[config.mk]
export PLATFORM = ihp-sg13g2
export DESIGN_NAME = id_stage
export DESIGN_NICKNAME = d
export VERILOG_FILES = /design/src/rtl/isa_pkg.sv /design/src/rtl/decoder.sv /design/src/rtl/id_stage.sv
export SDC_FILE = /design/constraint.sdc
export NUM_CORES = 1
export LEC_CHECK = 0
export BUFFER_PORTS_ARGS = -buffer_cell sg13g2_buf_2
export CORE_MARGIN = 20
export CORE_UTILIZATION = 31
export CTS_BUF_LIST = sg13g2_buf_16
export CTS_CLUSTER_DIAMETER = 30
export DETAILED_ROUTE_END_ITERATION = 12
export PLACE_DENSITY_LB_ADDON = 0.05
export SYNTH_ARGS = -nofsm -noshare
export SYNTH_HDL_FRONTEND = slang
export SYNTH_SLANG_ARGS = --single-unit
[constraint.sdc]
create_clock -name clk -period 3.5 [get_ports clk]
set_input_delay 0.525 -clock clk [delete_from_list [all_inputs] [get_ports clk]]
set_output_delay 0.525 -clock clk [all_outputs]
set_load 0.005 [all_outputs]
[src/rtl/isa_pkg.sv]
// Shared ISA definitions for the decode stage: opcodes, ALU/memory/exception
// codes, instruction field positions and the link register index.
package isa_pkg;

    localparam int OP_LSB   = 26;
    localparam int OP_W     = 6;
    localparam int RA_LSB   = 21;
    localparam int RB_LSB   = 16;
    localparam int RC_LSB   = 11;
    localparam int IMM_LSB  = 0;
    localparam int IMM_W    = 16;
    localparam int LINK_REG = 31;

    // Even opcodes below 0x10 are R-form, odd ones the matching I-form.
    typedef enum logic [5:0] {
        OP_ANDR  = 6'h00, OP_ANDI  = 6'h01,
        OP_ORR   = 6'h02, OP_ORI   = 6'h03,
        OP_XORR  = 6'h04, OP_XORI  = 6'h05,
        OP_ADDSR = 6'h06, OP_ADDSI = 6'h07,
        OP_ADDUR = 6'h08, OP_ADDUI = 6'h09,
        OP_SUBSR = 6'h0A, OP_SUBSI = 6'h0B,
        OP_SUBUR = 6'h0C, OP_SUBUI = 6'h0D,
        OP_SHRLR = 6'h0E, OP_SHRLI = 6'h0F,
        OP_BE    = 6'h10, OP_BNE   = 6'h11,
        OP_BSR   = 6'h12, OP_JMP   = 6'h13,
        OP_LDW   = 6'h14, OP_STW   = 6'h15
    } opcode_t;

    typedef enum logic [3:0] {
        ALU_NOP  = 4'd0,
        ALU_AND  = 4'd1,
        ALU_OR   = 4'd2,
        ALU_XOR  = 4'd3,
        ALU_ADDS = 4'd4,
        ALU_ADDU = 4'd5,
        ALU_SUBS = 4'd6,
        ALU_SUBU = 4'd7,
        ALU_SHRL = 4'd8
    } alu_op_t;

    typedef enum logic [1:0] {
        MEM_NOP = 2'd0,
        MEM_LDW = 2'd1,
        MEM_STW = 2'd2
    } mem_op_t;

    typedef enum logic [1:0] {
        EXP_NONE  = 2'd0,
        EXP_UNDEF = 2'd1
    } exp_code_t;

    // ALU function of an R/I pair, selected by opcode bits [3:1].
    function automatic alu_op_t alu_of(input logic [2:0] fn);
        case (fn)
            3'd0:    return ALU_AND;
            3'd1:    return ALU_OR;
            3'd2:    return ALU_XOR;
            3'd3:    return ALU_ADDS;
            3'd4:    return ALU_ADDU;
            3'd5:    return ALU_SUBS;
            3'd6:    return ALU_SUBU;
            default: return ALU_SHRL;
        endcase
    endfunction

endpackage

[src/rtl/decoder.sv]
// Combinational decode, operand forwarding and branch evaluation for id_stage.
// Forwarding from EX/MEM is compiled in only when ID_FWD_EN is defined.
module decoder
    import isa_pkg::*;
#(
    parameter int GPR_ADDR_W = 5
) (
    input  logic [29:0]           if_pc,
    input  logic [31:0]           if_insn,
    input  logic                  if_en,
    input  logic [31:0]           gpr_rd_data_0,
    input  logic [31:0]           gpr_rd_data_1,
    input  logic                  ex_en,
    input  logic                  ex_gpr_we_,
    input  logic [GPR_ADDR_W-1:0] ex_dst_addr,
    input  logic [31:0]           ex_fwd_data,
    input  logic                  mem_en,
    input  logic                  mem_gpr_we_,
    input  logic [GPR_ADDR_W-1:0] mem_dst_addr,
    input  logic [31:0]           mem_fwd_data,
    output logic [GPR_ADDR_W-1:0] ra_addr,
    output logic [GPR_ADDR_W-1:0] rb_addr,
    output logic                  ra_used,
    output logic                  rb_used,
    output logic                  br_taken,
    output logic [29:0]           br_addr,
    output alu_op_t               alu_op,
    output logic [31:0]           alu_in_0,
    output logic [31:0]           alu_in_1,
    output mem_op_t               mem_op,
    output logic [31:0]           mem_wr_data,
    output logic [GPR_ADDR_W-1:0] dst_addr,
    output logic                  gpr_we_,
    output exp_code_t             exp_code
);

    logic [OP_W-1:0]       op;
    logic [GPR_ADDR_W-1:0] rc_addr;
    logic [IMM_W-1:0]      imm;
    logic [31:0]           simm, zimm, imm_ext;
    logic [31:0]           ra_data, rb_data;
    logic [29:0]           rel_target;
    logic                  br_hit;

    assign op      = if_insn[OP_LSB +: OP_W];
    assign ra_addr = if_insn[RA_LSB +: GPR_ADDR_W];
    assign rb_addr = if_insn[RB_LSB +: GPR_ADDR_W];
    assign rc_addr = if_insn[RC_LSB +: GPR_ADDR_W];
    assign imm     = if_insn[IMM_LSB +: IMM_W];
    assign simm    = {{(32-IMM_W){imm[IMM_W-1]}}, imm};
    assign zimm    = {{(32-IMM_W){1'b0}}, imm};
    assign imm_ext = (op inside {OP_ANDI, OP_ORI, OP_XORI}) ? zimm : simm;

`ifdef ID_FWD_EN
    logic ex_hit_a, ex_hit_b, mem_hit_a, mem_hit_b;

    assign ex_hit_a  = ex_en  & ~ex_gpr_we_  & (ex_dst_addr  == ra_addr);
    assign ex_hit_b  = ex_en  & ~ex_gpr_we_  & (ex_dst_addr  == rb_addr);
    assign mem_hit_a = mem_en & ~mem_gpr_we_ & (mem_dst_addr == ra_addr);
    assign mem_hit_b = mem_en & ~mem_gpr_we_ & (mem_dst_addr == rb_addr);

    // EX holds the younger result, so it takes priority over MEM.
    assign ra_data = ex_hit_a ? ex_fwd_data : mem_hit_a ? mem_fwd_data : gpr_rd_data_0;
    assign rb_data = ex_hit_b ? ex_fwd_data : mem_hit_b ? mem_fwd_data : gpr_rd_data_1;
`else
    logic unused_fwd;

    assign unused_fwd = ^{ex_en, ex_gpr_we_, ex_dst_addr, ex_fwd_data,
                          mem_en, mem_gpr_we_, mem_dst_addr, mem_fwd_data};
    assign ra_data    = gpr_rd_data_0;
    assign rb_data    = gpr_rd_data_1;
`endif

    assign rel_target = if_pc + 30'd1 + simm[29:0];

    always_comb begin
        ra_used     = 1'b0;
        rb_used     = 1'b0;
        br_hit      = 1'b0;
        br_addr     = rel_target;
        alu_op      = ALU_NOP;
        alu_in_0    = '0;
        alu_in_1    = '0;
        mem_op      = MEM_NOP;
        mem_wr_data = '0;
        dst_addr    = '0;
        gpr_we_     = 1'b1;
        exp_code    = EXP_NONE;
        if (op[5:4] == 2'b00) begin
            alu_op   = alu_of(op[3:1]);
            alu_in_0 = ra_data;
            ra_used  = 1'b1;
            gpr_we_  = 1'b0;
            if (op[0]) begin
                alu_in_1 = imm_ext;
                dst_addr = rb_addr;
            end else begin
                alu_in_1 = rb_data;
                dst_addr = rc_addr;
                rb_used  = 1'b1;
            end
        end else begin
            case (op)
                OP_BE, OP_BNE: begin
                    ra_used = 1'b1;
                    rb_used = 1'b1;
                    br_hit  = (ra_data == rb_data) ^ (op == OP_BNE);
                end
                OP_BSR: begin
                    br_hit   = 1'b1;
                    alu_op   = ALU_ADDU;
                    alu_in_0 = {if_pc + 30'd1, 2'b00};
                    dst_addr = GPR_ADDR_W'(LINK_REG);
                    gpr_we_  = 1'b0;
                end
                OP_JMP: begin
                    ra_used = 1'b1;
                    br_hit  = 1'b1;
                    br_addr = ra_data[31:2];
                end
                OP_LDW: begin
                    ra_used  = 1'b1;
                    alu_op   = ALU_ADDU;
                    alu_in_0 = ra_data;
                    alu_in_1 = simm;
                    mem_op   = MEM_LDW;
                    dst_addr = rb_addr;
                    gpr_we_  = 1'b0;
                end
                OP_STW: begin
                    ra_used     = 1'b1;
                    rb_used     = 1'b1;
                    alu_op      = ALU_ADDU;
                    alu_in_0    = ra_data;
                    alu_in_1    = simm;
                    mem_op      = MEM_STW;
                    mem_wr_data = rb_data;
                end
                default: exp_code = EXP_UNDEF;
            endcase
        end
    end

    assign br_taken = br_hit & if_en;

endmodule

[src/rtl/id_stage.sv]
// Instruction-decode stage: ID/EX pipeline register and load/RAW hazard detection.
// Build option: ID_FWD_EN enables EX/MEM operand forwarding.
module id_stage
    import isa_pkg::*;
#(
    parameter int GPR_ADDR_W = 5
) (
    input  logic                  clk,
    input  logic                  reset,
    input  logic                  stall,
    input  logic                  flush,
    input  logic [29:0]           if_pc,
    input  logic [31:0]           if_insn,
    input  logic                  if_en,
    output logic [GPR_ADDR_W-1:0] gpr_rd_addr_0,
    output logic [GPR_ADDR_W-1:0] gpr_rd_addr_1,
    input  logic [31:0]           gpr_rd_data_0,
    input  logic [31:0]           gpr_rd_data_1,
    input  logic                  ex_en,
    input  logic                  ex_gpr_we_,
    input  logic [GPR_ADDR_W-1:0] ex_dst_addr,
    input  logic [31:0]           ex_fwd_data,
    input  logic                  mem_en,
    input  logic                  mem_gpr_we_,
    input  logic [GPR_ADDR_W-1:0] mem_dst_addr,
    input  logic [31:0]           mem_fwd_data,
    output logic                  br_taken,
    output logic [29:0]           br_addr,
    output logic                  ld_hazard,
    output logic                  id_en,
    output logic [29:0]           id_pc,
    output logic [3:0]            id_alu_op,
    output logic [31:0]           id_alu_in_0,
    output logic [31:0]           id_alu_in_1,
    output logic [1:0]            id_mem_op,
    output logic [31:0]           id_mem_wr_data,
    output logic [GPR_ADDR_W-1:0] id_dst_addr,
    output logic                  id_gpr_we_,
    output logic [1:0]            id_exp_code
);

    typedef struct packed {
        logic                  en;
        logic [29:0]           pc;
        logic [3:0]            alu_op;
        logic [31:0]           alu_in_0;
        logic [31:0]           alu_in_1;
        logic [1:0]            mem_op;
        logic [31:0]           mem_wr_data;
        logic [GPR_ADDR_W-1:0] dst_addr;
        logic                  gpr_we_;
        logic [1:0]            exp_code;
    } idex_t;

    // Reset and bubble share one encoding: all zero, write disabled.
    localparam idex_t BUBBLE = '{gpr_we_: 1'b1, default: '0};

    logic [GPR_ADDR_W-1:0] ra_addr, rb_addr, dec_dst_addr;
    logic                  ra_used, rb_used, dec_br_taken, dec_gpr_we_;
    logic [29:0]           dec_br_addr;
    alu_op_t               dec_alu_op;
    logic [31:0]           dec_alu_in_0, dec_alu_in_1, dec_mem_wr_data;
    mem_op_t               dec_mem_op;
    exp_code_t             dec_exp_code;
    idex_t                 dec, idex_q;
    logic                  load_use;

    decoder #(.GPR_ADDR_W(GPR_ADDR_W)) u_decoder (
        .if_pc         (if_pc),
        .if_insn       (if_insn),
        .if_en         (if_en),
        .gpr_rd_data_0 (gpr_rd_data_0),
        .gpr_rd_data_1 (gpr_rd_data_1),
        .ex_en         (ex_en),
        .ex_gpr_we_    (ex_gpr_we_),
        .ex_dst_addr   (ex_dst_addr),
        .ex_fwd_data   (ex_fwd_data),
        .mem_en        (mem_en),
        .mem_gpr_we_   (mem_gpr_we_),
        .mem_dst_addr  (mem_dst_addr),
        .mem_fwd_data  (mem_fwd_data),
        .ra_addr       (ra_addr),
        .rb_addr       (rb_addr),
        .ra_used       (ra_used),
        .rb_used       (rb_used),
        .br_taken      (dec_br_taken),
        .br_addr       (dec_br_addr),
        .alu_op        (dec_alu_op),
        .alu_in_0      (dec_alu_in_0),
        .alu_in_1      (dec_alu_in_1),
        .mem_op        (dec_mem_op),
        .mem_wr_data   (dec_mem_wr_data),
        .dst_addr      (dec_dst_addr),
        .gpr_we_       (dec_gpr_we_),
        .exp_code      (dec_exp_code)
    );

    assign gpr_rd_addr_0 = ra_addr;
    assign gpr_rd_addr_1 = rb_addr;

    assign load_use = id_en & (id_mem_op == MEM_LDW) & ~id_gpr_we_ & if_en &
                      ((ra_used & (id_dst_addr == ra_addr)) |
                       (rb_used & (id_dst_addr == rb_addr)));

`ifdef ID_FWD_EN
    assign ld_hazard = load_use;
`else
    logic ex_raw, mem_raw;

    // Without forwarding, any pending write to a used source must stall.
    assign ex_raw  = ex_en & ~ex_gpr_we_ &
                     ((ra_used & (ex_dst_addr == ra_addr)) |
                      (rb_used & (ex_dst_addr == rb_addr)));
    assign mem_raw = mem_en & ~mem_gpr_we_ &
                     ((ra_used & (mem_dst_addr == ra_addr)) |
                      (rb_used & (mem_dst_addr == rb_addr)));
    assign ld_hazard = load_use | (if_en & (ex_raw | mem_raw));
`endif

    // Never redirect on operands that the hazard says are stale.
    assign br_taken = dec_br_taken & ~ld_hazard;
    assign br_addr  = dec_br_addr;

    assign dec = '{
        en:          1'b1,
        pc:          if_pc,
        alu_op:      dec_alu_op,
        alu_in_0:    dec_alu_in_0,
        alu_in_1:    dec_alu_in_1,
        mem_op:      dec_mem_op,
        mem_wr_data: dec_mem_wr_data,
        dst_addr:    dec_dst_addr,
        gpr_we_:     dec_gpr_we_,
        exp_code:    dec_exp_code
    };

    always_ff @(posedge clk or negedge reset) begin
        if (!reset) begin
            idex_q <= BUBBLE;
        end else if (!stall) begin
            if (flush || !if_en) idex_q <= BUBBLE;
            else                 idex_q <= dec;
        end
    end

    assign id_en          = idex_q.en;
    assign id_pc          = idex_q.pc;
    assign id_alu_op      = idex_q.alu_op;
    assign id_alu_in_0    = idex_q.alu_in_0;
    assign id_alu_in_1    = idex_q.alu_in_1;
    assign id_mem_op      = idex_q.mem_op;
    assign id_mem_wr_data = idex_q.mem_wr_data;
    assign id_dst_addr    = idex_q.dst_addr;
    assign id_gpr_we_     = idex_q.gpr_we_;
    assign id_exp_code    = idex_q.exp_code;

endmodule

==> results of run 1 <==
[per-stage QoR]
step / std cells / setup WS [ns]
floorplan: 1168 / 0.654
global placement: 1501 / 0.117
detailed placement: 1501 / 0.0772
CTS: 1562 / 0.0716
global route: 1574 / -0.0181
finish: 1574 / 0.181
[path summary, 6_finish.rpt]
| check | to | slack, ns | depth (start not counted) |
|---|---|---|---|
| worst min register to register | id_alu_in_1[26]$_DFFE_PN0N_ | 0.28 | 2 |
| worst max-delay path | br_addr[26] | 0.18 | 15 |
| worst max register to register | id_alu_in_0[8]$_DFFE_PN0N_ | 3.00 | 2 |
| max in group asynchronous | id_alu_in_1[9]$_DFFE_PN0N_ | 2.02 | 5 |
| worst min-delay path | id_alu_in_1[26]$_DFFE_PN0N_ | 0.28 | 2 |
| min in group asynchronous | id_pc[24]$_DFFE_PN0N_ | 0.50 | 1 |
[timing repair]
action | 4_1_cts | 5_1_grt
endpoints found under the setup margin | 0 | 5
resized for setup | 0 | 4
setup buffers | 0 | 12
[power breakdown]
| group | internal (mW) | switching, mW |
|---|---|---|
| clock network | 2.04 | 0.766 |
| logic | 0.230 | 0.332 |
| registers | 2.22 | 0.0149 |
[critical path: cells and delay by family]
family | cells | cell delay [ns]
AO/OA/AOI/OAI | 5 | 0.80
buffers and inverters | 4 | 0.48
multiplexers | 1 | 0.16
AND/OR/NAND/NOR | 5 | 0.81
[per-layer routing]
layer / up-vias / routed length (um) / GRT usage (%)
Metal1: 4913 / - / -
Metal2: 4512 / 28400 / 22.5
Metal3: 181 / 27400 / 17.0
Metal4: 2 / 1620 / 0.383
Metal5: - / 14 / 0
[state kept, by name, summed over array words and instances, names as in the netlist]
signal and count:
id_pc 30, id_dst_addr 5, id_alu_in_0 32, id_mem_op 2, id_alu_in_1 32, id_alu_op 4, id_gpr_we_ 1, id_exp_code 1
id_en 1, id_mem_wr_data 32
[placed cells by master, fill, tap and decap left out, types with 4 or more instances in the layout]
cell	instances
sg13g2_xnor2_1	70
sg13g2_nor3_1	21
sg13g2_xor2_1	71
sg13g2_a22oi_1	107
sg13g2_or4_1	4
sg13g2_o21ai_1	114
sg13g2_and2_1	18
sg13g2_nand2b_1	8
sg13g2_buf_16	49
sg13g2_mux2_1	7
sg13g2_nor2b_1	9
sg13g2_inv_1	117
sg13g2_nand3_1	30
sg13g2_a221oi_1	22
sg13g2_or2_1	9
sg13g2_nand2_1	105
sg13g2_buf_1	121
sg13g2_buf_2	335
sg13g2_nor4_1	24
sg13g2_a21o_1	9
sg13g2_a21oi_1	76
sg13g2_nor2_1	71
sg13g2_and3_1	7
sg13g2_nand4_1	17
sg13g2_dfrbpq_1	140
[synth_stat cells]
cell | n | area share (%)
sg13g2_dfrbpq_1 | 140 | 41
sg13g2_nand3_1 | 30 | 1.6
sg13g2_buf_1 | 85 | 3.7
sg13g2_and2_2 | 1 | 0.065
sg13g2_o21ai_1 | 114 | 6.2
sg13g2_xnor2_1 | 70 | 6.0
sg13g2_or4_2 | 1 | 0.097
sg13g2_nor2_1 | 71 | 3.1
sg13g2_nand2_1 | 105 | 4.5
sg13g2_nor4_2 | 1 | 0.13
sg13g2_nor3_1 | 21 | 1.1
sg13g2_inv_1 | 105 | 3.4
sg13g2_nand3b_1 | 1 | 0.076
sg13g2_or2_1 | 9 | 0.49
sg13g2_nor2b_1 | 9 | 0.49
sg13g2_or4_1 | 4 | 0.35
sg13g2_a221oi_1 | 22 | 1.9
sg13g2_buf_2 | 12 | 0.65
sg13g2_nand4_1 | 17 | 1.1
sg13g2_a21oi_1 | 76 | 4.1
sg13g2_buf_8 | 5 | 0.70
sg13g2_xor2_1 | 71 | 6.1
sg13g2_a21o_1 | 9 | 0.68
sg13g2_a22oi_1 | 107 | 6.9
sg13g2_and3_1 | 8 | 0.60
sg13g2_mux2_1 | 7 | 0.76
sg13g2_nor4_1 | 26 | 1.7
sg13g2_and2_1 | 18 | 0.97
sg13g2_nand2b_1 | 8 | 0.43
sg13g2_buf_4 | 9 | 0.78
sg13g2_tielo | 1 | 0.043
sg13g2_and4_1 | 3 | 0.26
sg13g2_a21oi_2 | 2 | 0.17
[logic make-up (layout without fill, tap and decap cells)]
| group | count (synthesis) | after routing |
|---|---|---|
| compound gates | 330 | 330 |
| xor+xnor | 141 | 141 |
| buf+inv | 216 | 622 |
| flops | 140 | 140 |
| mux | 7 | 7 |
| other cells | 1 | 1 |
| simple gates | 333 | 333 |
[layout make-up]
type                    instances  area, sq um  share of cell area, %
clock buffers                  49         2220                   10.1
clock inverters                12         65.3                  0.296
inverters                     105          572                   2.59
multi-input cells             811         8420                   38.2
flip-flops and latches        140         6860                   31.1
tie cells                       1         7.26                 0.0329
repair buffers                456         3920                   17.8
==> results.txt, run 1 <==
----------------------------------------------------
[Clocking]
  Skew-Pair Late Insertion Delay ... 0.28 ns
  Number of buffers between clock root and the deepest sink ... 3
  Number of buffers created by CTS ... 49
  Clock tree from TritonCTS ... done
  Cell at the root of the clock tree ... sg13g2_buf_16
  Clock-pin slew reported for the worst setup and hold paths after clock tree synthesis ... 0.02 ns
  Number of levels the H-tree was split into ... 5
  CTS Hold Bufs ... 0
  CTS sink count ... 140

[Worst setup path]
  Critical-path maximum fanout ... 7
  CP Class ... primary input to output port
  Arrival time at the worst endpoint ... 2.79 ns
  Worst setup SP type ... primary input
  Worst setup path startpoint ... if_pc[1]
  Worst endpoint required time ... 2.97 ns
  Slowest cell delay on critical path ... 0.23 ns
  Reg-to-Reg Start ... id_alu_in_0[8]$_DFFE_PN0N_
  Slowest stage cell, crit path ... sg13g2_nand4_1
  Series of cell instances along the critical path ... buf_2 -> buf_1 -> or2_1 -> a221oi_1 -> a21o_1 -> or4_1 -> nand4_1 -> and3_1 -> nor3_1 -> o21ai_1 -> a221oi_1 -> buf_2 -> mux2_1 -> o21ai_1 -> buf_2
  Endpoint class of the critical path ... output port
  Critical path's most frequent cell ... sg13g2_buf_2

[Finish]
  Post-route cell area ... 0.0221 sq mm
  Antenna Cells ... 0
  Area growth from synthesis to layout ... 31.3%
  Net total in the final layout ... 1773
  Fraction of final layout cells with drive strength greater than 1 ... 24.9%
  Post-layout utilization of the core ... 41.9%
  Filler cell count ... ~3400

[Place]
  Cell Area, Placed ... a little under 0.02 sq mm
  Final weighted congestion in routability-driven placement ... 0.526
  Number of input and output port buffers inserted ... 326
  DPL Wire Length ... around 48000 um

[STA]
  Fin. max-slew vios ... 0
  Rel. slew slack ... 75.5%
  Max-fanout violation count ... 1
  Final count of negative-setup-slack endpoints ... 0
  Maximum frequency from static timing analysis ... 301 MHz
  Actual slew at the worst max-slew pin ... 0.614 ns
  Worst clock skew ... 0 ns
  Final total negative setup slack ... 0 ns
  Worst Hold Slack ... 0.284 ns
  Min Tclk post-route ... about 3.3 ns
  Final Hold Violating Endpoints ... 0
  Fraction of the cycle the final worst path needs ... 94.8%

[Drt]
  Remaining antenna violation count after routing ... 0
  Number of DRC violations after detailed-routing iteration 0 ... 470
  DRC ... 0
  Final wirelength ... 57500 um
  DR vias/cell ... slightly above 6
  Average wire per standard cell ... 36.5 um
  Number of search-and-repair iterations in the first detailed-routing pass ... 4
  Vias ... just under 10000

[Synth]
  Synth Net Count ... between 1000 and 1500
  Synthesized area divided by synthesized cell count ... 14.4 sq um
  Portion of the post-synthesis area used by sequential elements ... approximately 41%
  Xor and xnor fraction of the mapped netlist area ... 12.2%
  Largest family of logic cells by synthesized area ... compound AO/OA/AOI/OAI gates
  Gate count after technology mapping ... roughly 1200
  Area of the mapped netlist ... 0.0168 sq mm
  Area fraction in and, or, nand and nor cells after synthesis ... 17.1%
  Post-synthesis register bit count ... 140
  Number of warning messages in the yosys log ... 1
  Compound-Gate Fraction of Synth Area ... roughly 20%
  Multiplexer area fraction after synthesis ... less than 1%
  Post-synth cell types ... 33

[Outcome]
  Violations in the final reports ... fanout limit
  Run status ... finished with violations

[Min path]
  Startpoint of the lowest-slack hold path ... id_alu_in_1[26]$_DFFE_PN0N_
  Path type of the worst min-delay path ... register to register

[Floorplan]
  Floorplan row count ... 60
  Placeable core region ... 0.0527 sq mm
  Height of the die ... 273 um
  Die area ... 0.0744 sq mm
  Die outline width ... 273 um
  Tap cell count ... 0
  Initial Utilization ... 31.9%
  Count of pins on the block boundary ... roughly 390

[GRT]
  Wire length of the first global-routing pass ... 80400 um
  Global-route congestion overflow total ... 0
  Global Route Usage Sum ... 9.83%
  Maximum number of pins on one net before global-route repair ... 17
  Number of antenna violations at the first check in global routing ... 0
  Vias in the first global route ... around 10000

[Power]
  Power, Total ... approximately 5.6 mW
  PwrDens ... 254 mW/mm^2
  Max IR drop VDD ... 13.4 mV
  Leakage power of the design ... slightly above 2000 nW

[Job]
  Max Cap Violations ... 0

----------------------------------------------------
Note: power is estimated with default switching activity, not from simulation.
==> run 2, diff against run 1 <==
--- a/config.mk
+++ b/config.mk
@@ -11,3 +11,3 @@
 export CTS_BUF_LIST = sg13g2_buf_16
-export CTS_CLUSTER_DIAMETER = 30
+export CTS_CLUSTER_DIAMETER = 150
 export DETAILED_ROUTE_END_ITERATION = 12
==> constraint.sdc (replaced) <==
create_clock -name clk -period 3.5 [get_ports clk]
set_input_delay 0.875 -clock clk [delete_from_list [all_inputs] [get_ports clk]]
set_output_delay 0.875 -clock clk [all_outputs]
set_load 0.005 [all_outputs]
==> run 2 against run 1 <==
Compared with the run above: the run ends with fanout limit, setup timing unresolved; combinational power grew 18%; sequential cell count is the same; cell count grew 14%; clock power is essentially flat; critical path type unchanged; largest power group unchanged.
==> results.txt, run 2 (synthesis gave the netlist of run 1 again) <==
----------------------------------------------------
[Outcome]
  Run status ... finished with violations
  Violations in the final reports ... fanout limit, setup timing

[GRT]
  Wire length of the first global-routing pass ... 85300 um (+6.2%)
  Vias in the first global route ... 10900 (+7.2%)
  Global-route congestion overflow total ... 0 (unchanged)
  Number of antenna violations at the first check in global routing ... 0 (unchanged)
  Global Route Usage Sum ... 10.4% (+0.55 points)
  Maximum number of pins on one net before global-route repair ... 17 (unchanged)

[Drt]
  Final wirelength ... 60500 um (+5.3%)
  Average wire per standard cell ... 33.6 um (-8.1%)
  Number of search-and-repair iterations in the first detailed-routing pass ... 5 (+1)
  DR vias/cell ... 5.78 (-5.3%)
  Remaining antenna violation count after routing ... 0 (unchanged)
  Number of DRC violations after detailed-routing iteration 0 ... 600 (+28%)
  DRC ... 0 (unchanged)
  Vias ... 10400 (+8.4%)

[STA]
  Final Hold Violating Endpoints ... 0 (unchanged)
  Min Tclk post-route ... 3.81 ns (+0.490 ns)
  Worst clock skew ... 0 ns (unchanged)
  Minimum setup slack in the final design ... -0.309 ns (-0.490 ns)
  Final count of negative-setup-slack endpoints ... 18 (+18)
  Rel. slew slack ... 75.0% (-0.57 points)
  Fin. max-slew vios ... 0 (unchanged)
  Fraction of the cycle the final worst path needs ... 109% (+14 points)
  Actual slew at the worst max-slew pin ... 0.628 ns (+0.0144 ns)
  RSZ-0062 raised after global routing ... true
  Max-fanout violation count ... 1 (unchanged)
  Final total negative setup slack ... -3.19 ns (-3.19 ns)
  Maximum frequency from static timing analysis ... 263 MHz (-13%)

[Power]
  Leakage power of the design ... 1910 nW (-6.1%)
  Power, Total ... 5.72 mW (+2.1%)
  Max IR drop VDD ... 6.29 mV (-53%)
  PwrDens ... 234 mW/mm^2 (-7.9%)

[Floorplan]
  Tap cell count ... 0 (unchanged)
  Floorplan row count ... 60 (unchanged)
  Placeable core region ... 0.0527 sq mm (unchanged)
  Height of the die ... 273 um (unchanged)
  Count of pins on the block boundary ... 392 (unchanged)
  Die area ... 0.0744 sq mm (unchanged)
  Initial Utilization ... 31.9% (unchanged)
  Die outline width ... 273 um (unchanged)

[Worst setup path]
  CP Class ... primary input to output port
  Slowest stage cell, crit path ... sg13g2_a221oi_1
  Series of cell instances along the critical path ... buf_16 -> and4_2 -> buf_8 -> buf_8 -> nand4_1 -> a221oi_1 -> a221oi_1 -> a221oi_1 -> or2_1 -> buf_1 -> nor2_2 -> a221oi_1 -> buf_2 -> a22oi_1 -> xnor2_1 -> a21oi_1 -> buf_2
  Worst endpoint required time ... 2.62 ns (-0.35 ns)
  Slowest cell delay on critical path ... 0.22 ns (about the same)
  Crit path max-delay family ... compound AO/OA/AOI/OAI gates
  Critical-path maximum fanout ... 5 (-2)
  Worst setup SP type ... primary input
  Critical path's most frequent cell ... sg13g2_a221oi_1
  Endpoint class of the critical path ... output port
  Arrival time at the worst endpoint ... 2.93 ns (+0.14 ns)
  Worst path bufs/invs ... 6 (+2)

[Min path]
  Path type of the worst min-delay path ... register to register

[Place]
  Cell Area, Placed ... 0.0210 sq mm (+7.0%)
  Final weighted congestion in routability-driven placement ... 0.525 (-0.15%)
  DPL Wire Length ... 49400 um (+3.2%)
  Number of input and output port buffers inserted ... 326 (unchanged)

[Finish]
  Leading cell types in the layout, fill and taps excluded ... sg13g2_buf_2, sg13g2_buf_1, sg13g2_dfrbpq_1
  Area growth from synthesis to layout ... 45.5%
  Antenna Cells ... 0 (unchanged)
  Fraction of final layout cells with drive strength greater than 1 ... 26.5% (+1.6 points)
  Net total in the final layout ... 2001 (+13%)
  Post-route cell area ... 0.0244 sq mm (+11%)
  Leading cell type in the layout, fill and taps excluded ... sg13g2_buf_2

[Clocking]
  Number of levels the H-tree was split into ... 5 (unchanged)
  Cell at the root of the clock tree ... sg13g2_buf_16
  Clock-pin slew reported for the worst setup and hold paths after clock tree synthesis ... 0.02 ns (about the same)
  CTS sink count ... 140 (unchanged)
  Clock tree from TritonCTS ... done
  Number of buffers between clock root and the deepest sink ... 3 (unchanged)
  Number of buffers created by CTS ... 49 (unchanged)
  Skew-Pair Late Insertion Delay ... 0.28 ns (about the same)
  CTS Hold Bufs ... 0 (unchanged)

[Job]
  Max Cap Violations ... 0 (unchanged)

----------------------------------------------------
run 2: cell types whose count changed in the layout (fill, tap and decap cells not counted), moves of 5 or more:
cell            before  now
sg13g2_nor2_2        0   11
sg13g2_buf_4         0    5
sg13g2_buf_16       49   55
sg13g2_buf_2       335  360
sg13g2_nor4_1       24   19
sg13g2_a21oi_2       2    8
sg13g2_a21oi_1      76   70
sg13g2_nor4_2        3    8
sg13g2_buf_1       121  298
sg13g2_buf_8         0   15
sg13g2_nor2_1       71   60
run 2: layout make-up:
class | count | area, sq um
clock buffers | 49 | 2220
clock inverters | 12 | 65.3
fillers | 3327 | 28200
inverters | 105 | 572
multi-input cells | 811 | 8600
flip-flops and latches | 140 | 6860
tie cells | 1 | 7.26
repair buffers | 684 | 6130
run 2: repair_timing:
action	CTS	global route
setup buffers	72	18
setup endpoints to repair	19	23
resized for setup	60	31
pin swaps	62	61
hold endpoints to repair	0	0
run 2: tightest hold or removal path, cell delays in order, from the launching register on:
cell and delay, ns:
sg13g2_dfrbpq_1 0.17, sg13g2_nand2_1 0.04, sg13g2_o21ai_1 0.04
run 2: metrics by stage:
step / utilization [%] / hold WS (ns) / worst slack [ns] / cells
after floorplan: - / 0.275 / 0.00629 / 1168
after global placement: 39.9 / 0.278 / -0.358 / 1670
after detailed placement: 39.9 / 0.280 / -0.392 / 1670
after CTS: 46.0 / 0.287 / -0.286 / 1799
after global routing: 46.4 / 0.294 / -0.464 / 1802
final: 46.4 / 0.283 / -0.309 / 1802
run 2: final timing paths:
path | from | cells past startpoint | slack [ns] | endpoint
setup reg to reg | id_alu_in_0[14]$_DFFE_PN0N_ | 2 | 2.98 | id_alu_in_0[14]$_DFFE_PN0N_
min in group asynchronous | reset | 2 | 1.03 | id_pc[22]$_DFFE_PN0N_
setup / recovery | if_pc[4] | 17 | -0.31 | br_addr[27]
hold / removal | id_alu_op[1]$_DFFE_PN0N_ | 2 | 0.28 | id_alu_op[1]$_DFFE_PN0N_
hold reg to reg | id_alu_op[1]$_DFFE_PN0N_ | 2 | 0.28 | id_alu_op[1]$_DFFE_PN0N_
max in group asynchronous | reset | 4 | 1.84 | id_alu_in_1[30]$_DFFE_PN0N_
run 2: metal layers:
metal	GRT usage, %	share of wire, %	vias to the layer above	wire length [um]
Metal5	0	0.012	-	7
Metal4	0.110	2.2	2	1300
Metal3	18.0	48	162	28900
Metal2	24.0	50	4880	30300
Metal1	-	-	5372	-
run 2: report_power, final:
part           switching, mW  total, mW  internal, mW
clock network          0.780       2.82          2.04
logic                  0.361      0.665         0.304
registers             0.0155       2.24          2.22
==> run 3, diff against run 2 <==
Settings changed: ABC_AREA set to 1.
==> run 3 against run 2 <==
Compared with the run above: the run still ends with fanout limit, setup timing unresolved; power is 0.43% higher; setup slack worse by 1.0 ns; hold slack about the same; clock skew stayed put; clock power about the same; sequential cell count is the same; synthesized cell count grew 6.8%; non-clock buffer count up 44; first-iteration DRC count fell by 19%; sequential share of layout area increased by 0.052 points; critical endpoint is now id_alu_in_0[17]$_DFFE_PN0N_; largest cell class unchanged; largest power group unchanged.
==> results.txt, run 3 <==
----------------------------------------------------
[Outcome]
  Run status ... finished with violations
  Violations in the final reports ... fanout limit, setup timing

[Finish]
  Post-layout utilization of the core ... 47.0% (+0.59 points)
  Leading cell type in the layout, fill and taps excluded ... sg13g2_buf_1
  Multi-input gate area ... 0.00806 sq mm (-6.3%)
  Net total in the final layout ... 2169 (+8.4%)
  Fraction of final layout cells with drive strength greater than 1 ... 24.4% (-2.2 points)
  Leading cell types in the layout, fill and taps excluded ... sg13g2_buf_1, sg13g2_buf_2, sg13g2_inv_1
  Area growth from synthesis to layout ... 49.5%
  Filler cell count ... 3329 (+0.060%)
  Post-route cell area ... 0.0244 sq mm (-0.19%)
  Antenna Cells ... 0 (unchanged)
  Area taken by flip-flops and latches ... 0.00686 sq mm (unchanged)

[Power]
  Fraction of power consumed by sequential logic ... 39.0% (about the same)
  PwrDens ... 236 mW/mm^2 (+0.62%)
  Sw power ... 1.17 mW (+1.4%)
  Max IR drop VDD ... 12.5 mV (+99%)
  Power, Total ... 5.75 mW (+0.43%)
  Share of power burned in combinational logic ... 12.2% (+0.6 points)
  Fraction of power spent switching nets ... 20.4% (+0.20 points)
  Cell Int Power ... 4.57 mW (+0.18%)
  Leakage power of the design ... 1850 nW (-2.9%)
  Power share of the clock group ... 48.8% (-0.5 points)

[Place]
  Setup slack at placement ... -1.13 ns (-0.741 ns)
  Cell Area, Placed ... 0.0206 sq mm (-1.9%)
  DPL Wire Length ... 49300 um (-0.20%)
  Final weighted congestion in routability-driven placement ... 0.550 (+4.7%)
  Number of input and output port buffers inserted ... 326 (unchanged)

[Worst setup path]
  CP Class ... primary input to register
  Worst endpoint required time ... 3.65 ns (+1.03 ns)
  Reg2Reg Setup Slack ... 2.96 ns (-0.02 ns)
  Arrival time at the worst endpoint ... 4.99 ns (+2.06 ns)
  Crit path max-delay family ... buffers and inverters
  Worst setup SP type ... primary input
  Critical path's most frequent cell ... sg13g2_buf_1
  Endpoint class of the critical path ... register
  Slowest stage cell, crit path ... sg13g2_nand2b_2
  Slowest cell delay on critical path ... 0.13 ns (-0.09 ns)
  Worst path bufs/invs ... 42 (+36)
  End of the worst register-to-register path ... id_dst_addr[1]$_DFFE_PN0N_
  Depth of the most critical reg-to-reg path ... 2 (unchanged)
  Critical-path maximum fanout ... 2 (-3)
  Reg-to-Reg Start ... id_dst_addr[1]$_DFFE_PN0N_

[Floorplan]
  Tap cell count ... 0 (unchanged)
  Count of pins on the block boundary ... 392 (unchanged)
  Floorplan row count ... 60 (unchanged)
  Die outline width ... 269 um (-1.2%)
  Initial Utilization ... 31.4% (-0.46 points)
  Height of the die ... 269 um (-1.2%)
  Die area ... 0.0726 sq mm (-2.5%)
  Placeable core region ... 0.0519 sq mm (-1.4%)

[Clocking]
  Number of levels the H-tree was split into ... 5 (unchanged)
  Skew-Pair Late Insertion Delay ... 0.29 ns (about the same)
  Clock tree from TritonCTS ... done
  Number of buffers between clock root and the deepest sink ... 3 (unchanged)
  Cell at the root of the clock tree ... sg13g2_buf_16
  Number of buffers created by CTS ... 49 (unchanged)
  Clock-pin slew reported for the worst setup and hold paths after clock tree synthesis ... 0.02 ns (about the same)
  CTS sink count ... 140 (unchanged)

[STA]
  Fraction of the cycle the final worst path needs ... 139% (+30 points)
  Max-fanout violation count ... 1 (unchanged)
  Rel. slew slack ... 79.2% (+4.2 points)
  Fin. max-slew vios ... 0 (unchanged)
  Min Tclk post-route ... 4.85 ns (+1.04 ns)
  Maximum frequency from static timing analysis ... 206 MHz (-21%)
  Minimum setup slack in the final design ... -1.35 ns (-1.04 ns)
  Worst clock skew ... 0 ns (unchanged)
  Actual slew at the worst max-slew pin ... 0.523 ns (-0.105 ns)
  RSZ-0062 raised after global routing ... true
  Final Hold Violating Endpoints ... 0 (unchanged)
  Final count of negative-setup-slack endpoints ... 21 (+3)

[Synth]
  Post-synthesis register bit count ... 140 (unchanged)
  Post-synth cell types ... 28 (-15%)
  Synthesized area divided by synthesized cell count ... 13.1 sq um (-9.1%)
  Portion of the post-synthesis area used by sequential elements ... 42.0% (+1.2 points)
  Most common flop cell mapped by yosys ... sg13g2_dfrbpq_1
  Most numerous cell in the Yosys netlist ... sg13g2_nand2_1
  Number of warning messages in the yosys log ... 1 (unchanged)
  Gate count after technology mapping ... 1248 (+6.8%)
  Post-synth top area share ... 42.0% (+1.2 points)
  Top cell types by occurrence after synthesis ... sg13g2_nand2_1, sg13g2_o21ai_1, sg13g2_inv_1
  Cells taking the most area after synthesis ... sg13g2_dfrbpq_1, sg13g2_o21ai_1, sg13g2_nand2_1
  Post-synthesis cell type with the largest combined area ... sg13g2_dfrbpq_1
  Area of the mapped netlist ... 0.0163 sq mm (-2.9%)
  Synth Net Count ... 1457 (+5.8%)

[GRT]
  Global-route congestion overflow total ... 0 (unchanged)
  Wire length of the first global-routing pass ... 86600 um (+1.4%)
  Global Route Usage Sum ... 10.8% (+0.44 points)
  Maximum number of pins on one net before global-route repair ... 17 (unchanged)
  Vias in the first global route ... 11100 (+2.2%)
  Number of antenna violations at the first check in global routing ... 0 (unchanged)

[Job]
  Max Cap Violations ... 0 (unchanged)

[Min path]
  Startpoint of the lowest-slack hold path ... id_mem_wr_data[27]$_DFFE_PN0N_
  Capture endpoint of the worst hold path ... id_mem_wr_data[27]$_DFFE_PN0N_
  Path type of the worst min-delay path ... register to register
  Instance count along the most critical hold path ... 2 (unchanged)

[Drt]
  Average wire per standard cell ... 31.0 um (-7.5%)
  Final wirelength ... 61100 um (+1.1%)
  DRC ... 0 (unchanged)
  Number of DRC violations after detailed-routing iteration 0 ... 487 (-19%)
  Vias ... 10700 (+2.6%)
  Number of search-and-repair iterations in the first detailed-routing pass ... 5 (unchanged)
  DR vias/cell ... 5.43 (-6.1%)
  Remaining antenna violation count after routing ... 0 (unchanged)

----------------------------------------------------
==> run 3: cell types whose count changed in the layout (fill, tap and decap cells not counted), sizes merged, moves of 12 or more <==
cell,previous run,this run
xor2,71,33
and2,19,7
a22oi,107,46
xnor2,70,56
o21ai,114,206
nor4,27,7
nor2b,9,31
nand2,105,214
nor3,21,8
a21oi,78,46
nor2,71,100
buf,733,777
a221oi,22,3
inv,117,211
==> run 3: cells by family after synthesis <==
family	share of synthesized area (%)
AND/OR/NAND/NOR	22.0
AO/OA/AOI/OAI	17.9
buffers and inverters	10.1
flip-flops	42.0
XOR/XNOR	7.91
other	0.0445
==> run 3: worst reg2reg max path, delay by kind of cell (launching register included) <==
| family | cells | stage delay [ns] |
|---|---|---|
| flip-flops | 1 | 0.22 |
| buffers and inverters | 1 | 0.06 |
| AO/OA/AOI/OAI | 1 | 0.11 |
==> run 3: what timing repair did <==
| action | in CTS | in global routing |
|---|---|---|
| endpoints found under the setup margin | 20 | 29 |
| pin swaps | 25 | 41 |
| gates resized for setup | 42 | 42 |
| setup buffers | 124 | 89 |
| hold buffers | 0 | 0 |
==> run 3: through the flow <==
step | setup TNS [ns] | hold slack (ns) | cells
after floorplan | -6.63 | 0.270 | 1248
after global placement | -12.49 | 0.278 | 1764
after detailed placement | -13.44 | 0.281 | 1764
after CTS | -15.28 | 0.288 | 1948
after global routing | -22.84 | 0.297 | 1970
final | -16.54 | 0.283 | 1970
==> run 3: area by class of cell <==
| type | count | area share (%) |
|---|---|---|
| clock inverters | 12 | 0.268 |
| inverters | 199 | 4.46 |
| flip-flops and latches | 140 | 28.1 |
| repair buffers | 728 | 25.0 |
| multi-input cells | 841 | 33.0 |
| clock buffers | 49 | 9.11 |
| tie cells | 1 | 0.0297 |
==> run 3: routing by layer <==
| layer | vias to the layer above | routed length, um | track usage, % | part of all wire, % |
|---|---|---|---|---|
| Metal5 | - | 0 | 0 | 0 |
| Metal1 | 5561 | - | - | - |
| Metal3 | 248 | 28900 | 18.4 | 47 |
| Metal2 | 4879 | 30100 | 24.9 | 49 |
| Metal4 | 0 | 2230 | 0.736 | 3.6 |
==> run 3: worst max path at each step <==
stage	endpoint	cells past startpoint	from
after floorplan	br_addr[29]	28	if_pc[0]
after global placement	br_addr[28]	37	if_pc[0]
after detailed placement	br_addr[28]	37	if_pc[0]
after CTS	br_addr[1]	43	if_pc[0]
after global routing	id_alu_in_0[17]$_DFFE_PN0N_	54	if_pc[2]
final	id_alu_in_0[17]$_DFFE_PN0N_	54	if_pc[2]
==> run 3: power groups by stage <==
| stage | Combinational, mW | Sequential (mW) | Clock [mW] |
|---|---|---|---|
| detailed placement | 0.626 | 2.25 | 0 |
| finish | 0.702 | 2.24 | 2.81 |
| floorplan | 0.268 | 2.25 | 0 |
| CTS | 0.688 | 2.24 | 2.82 |
| global placement | 0.628 | 2.25 | 0 |
| global route | 0.780 | 2.24 | 2.90 |
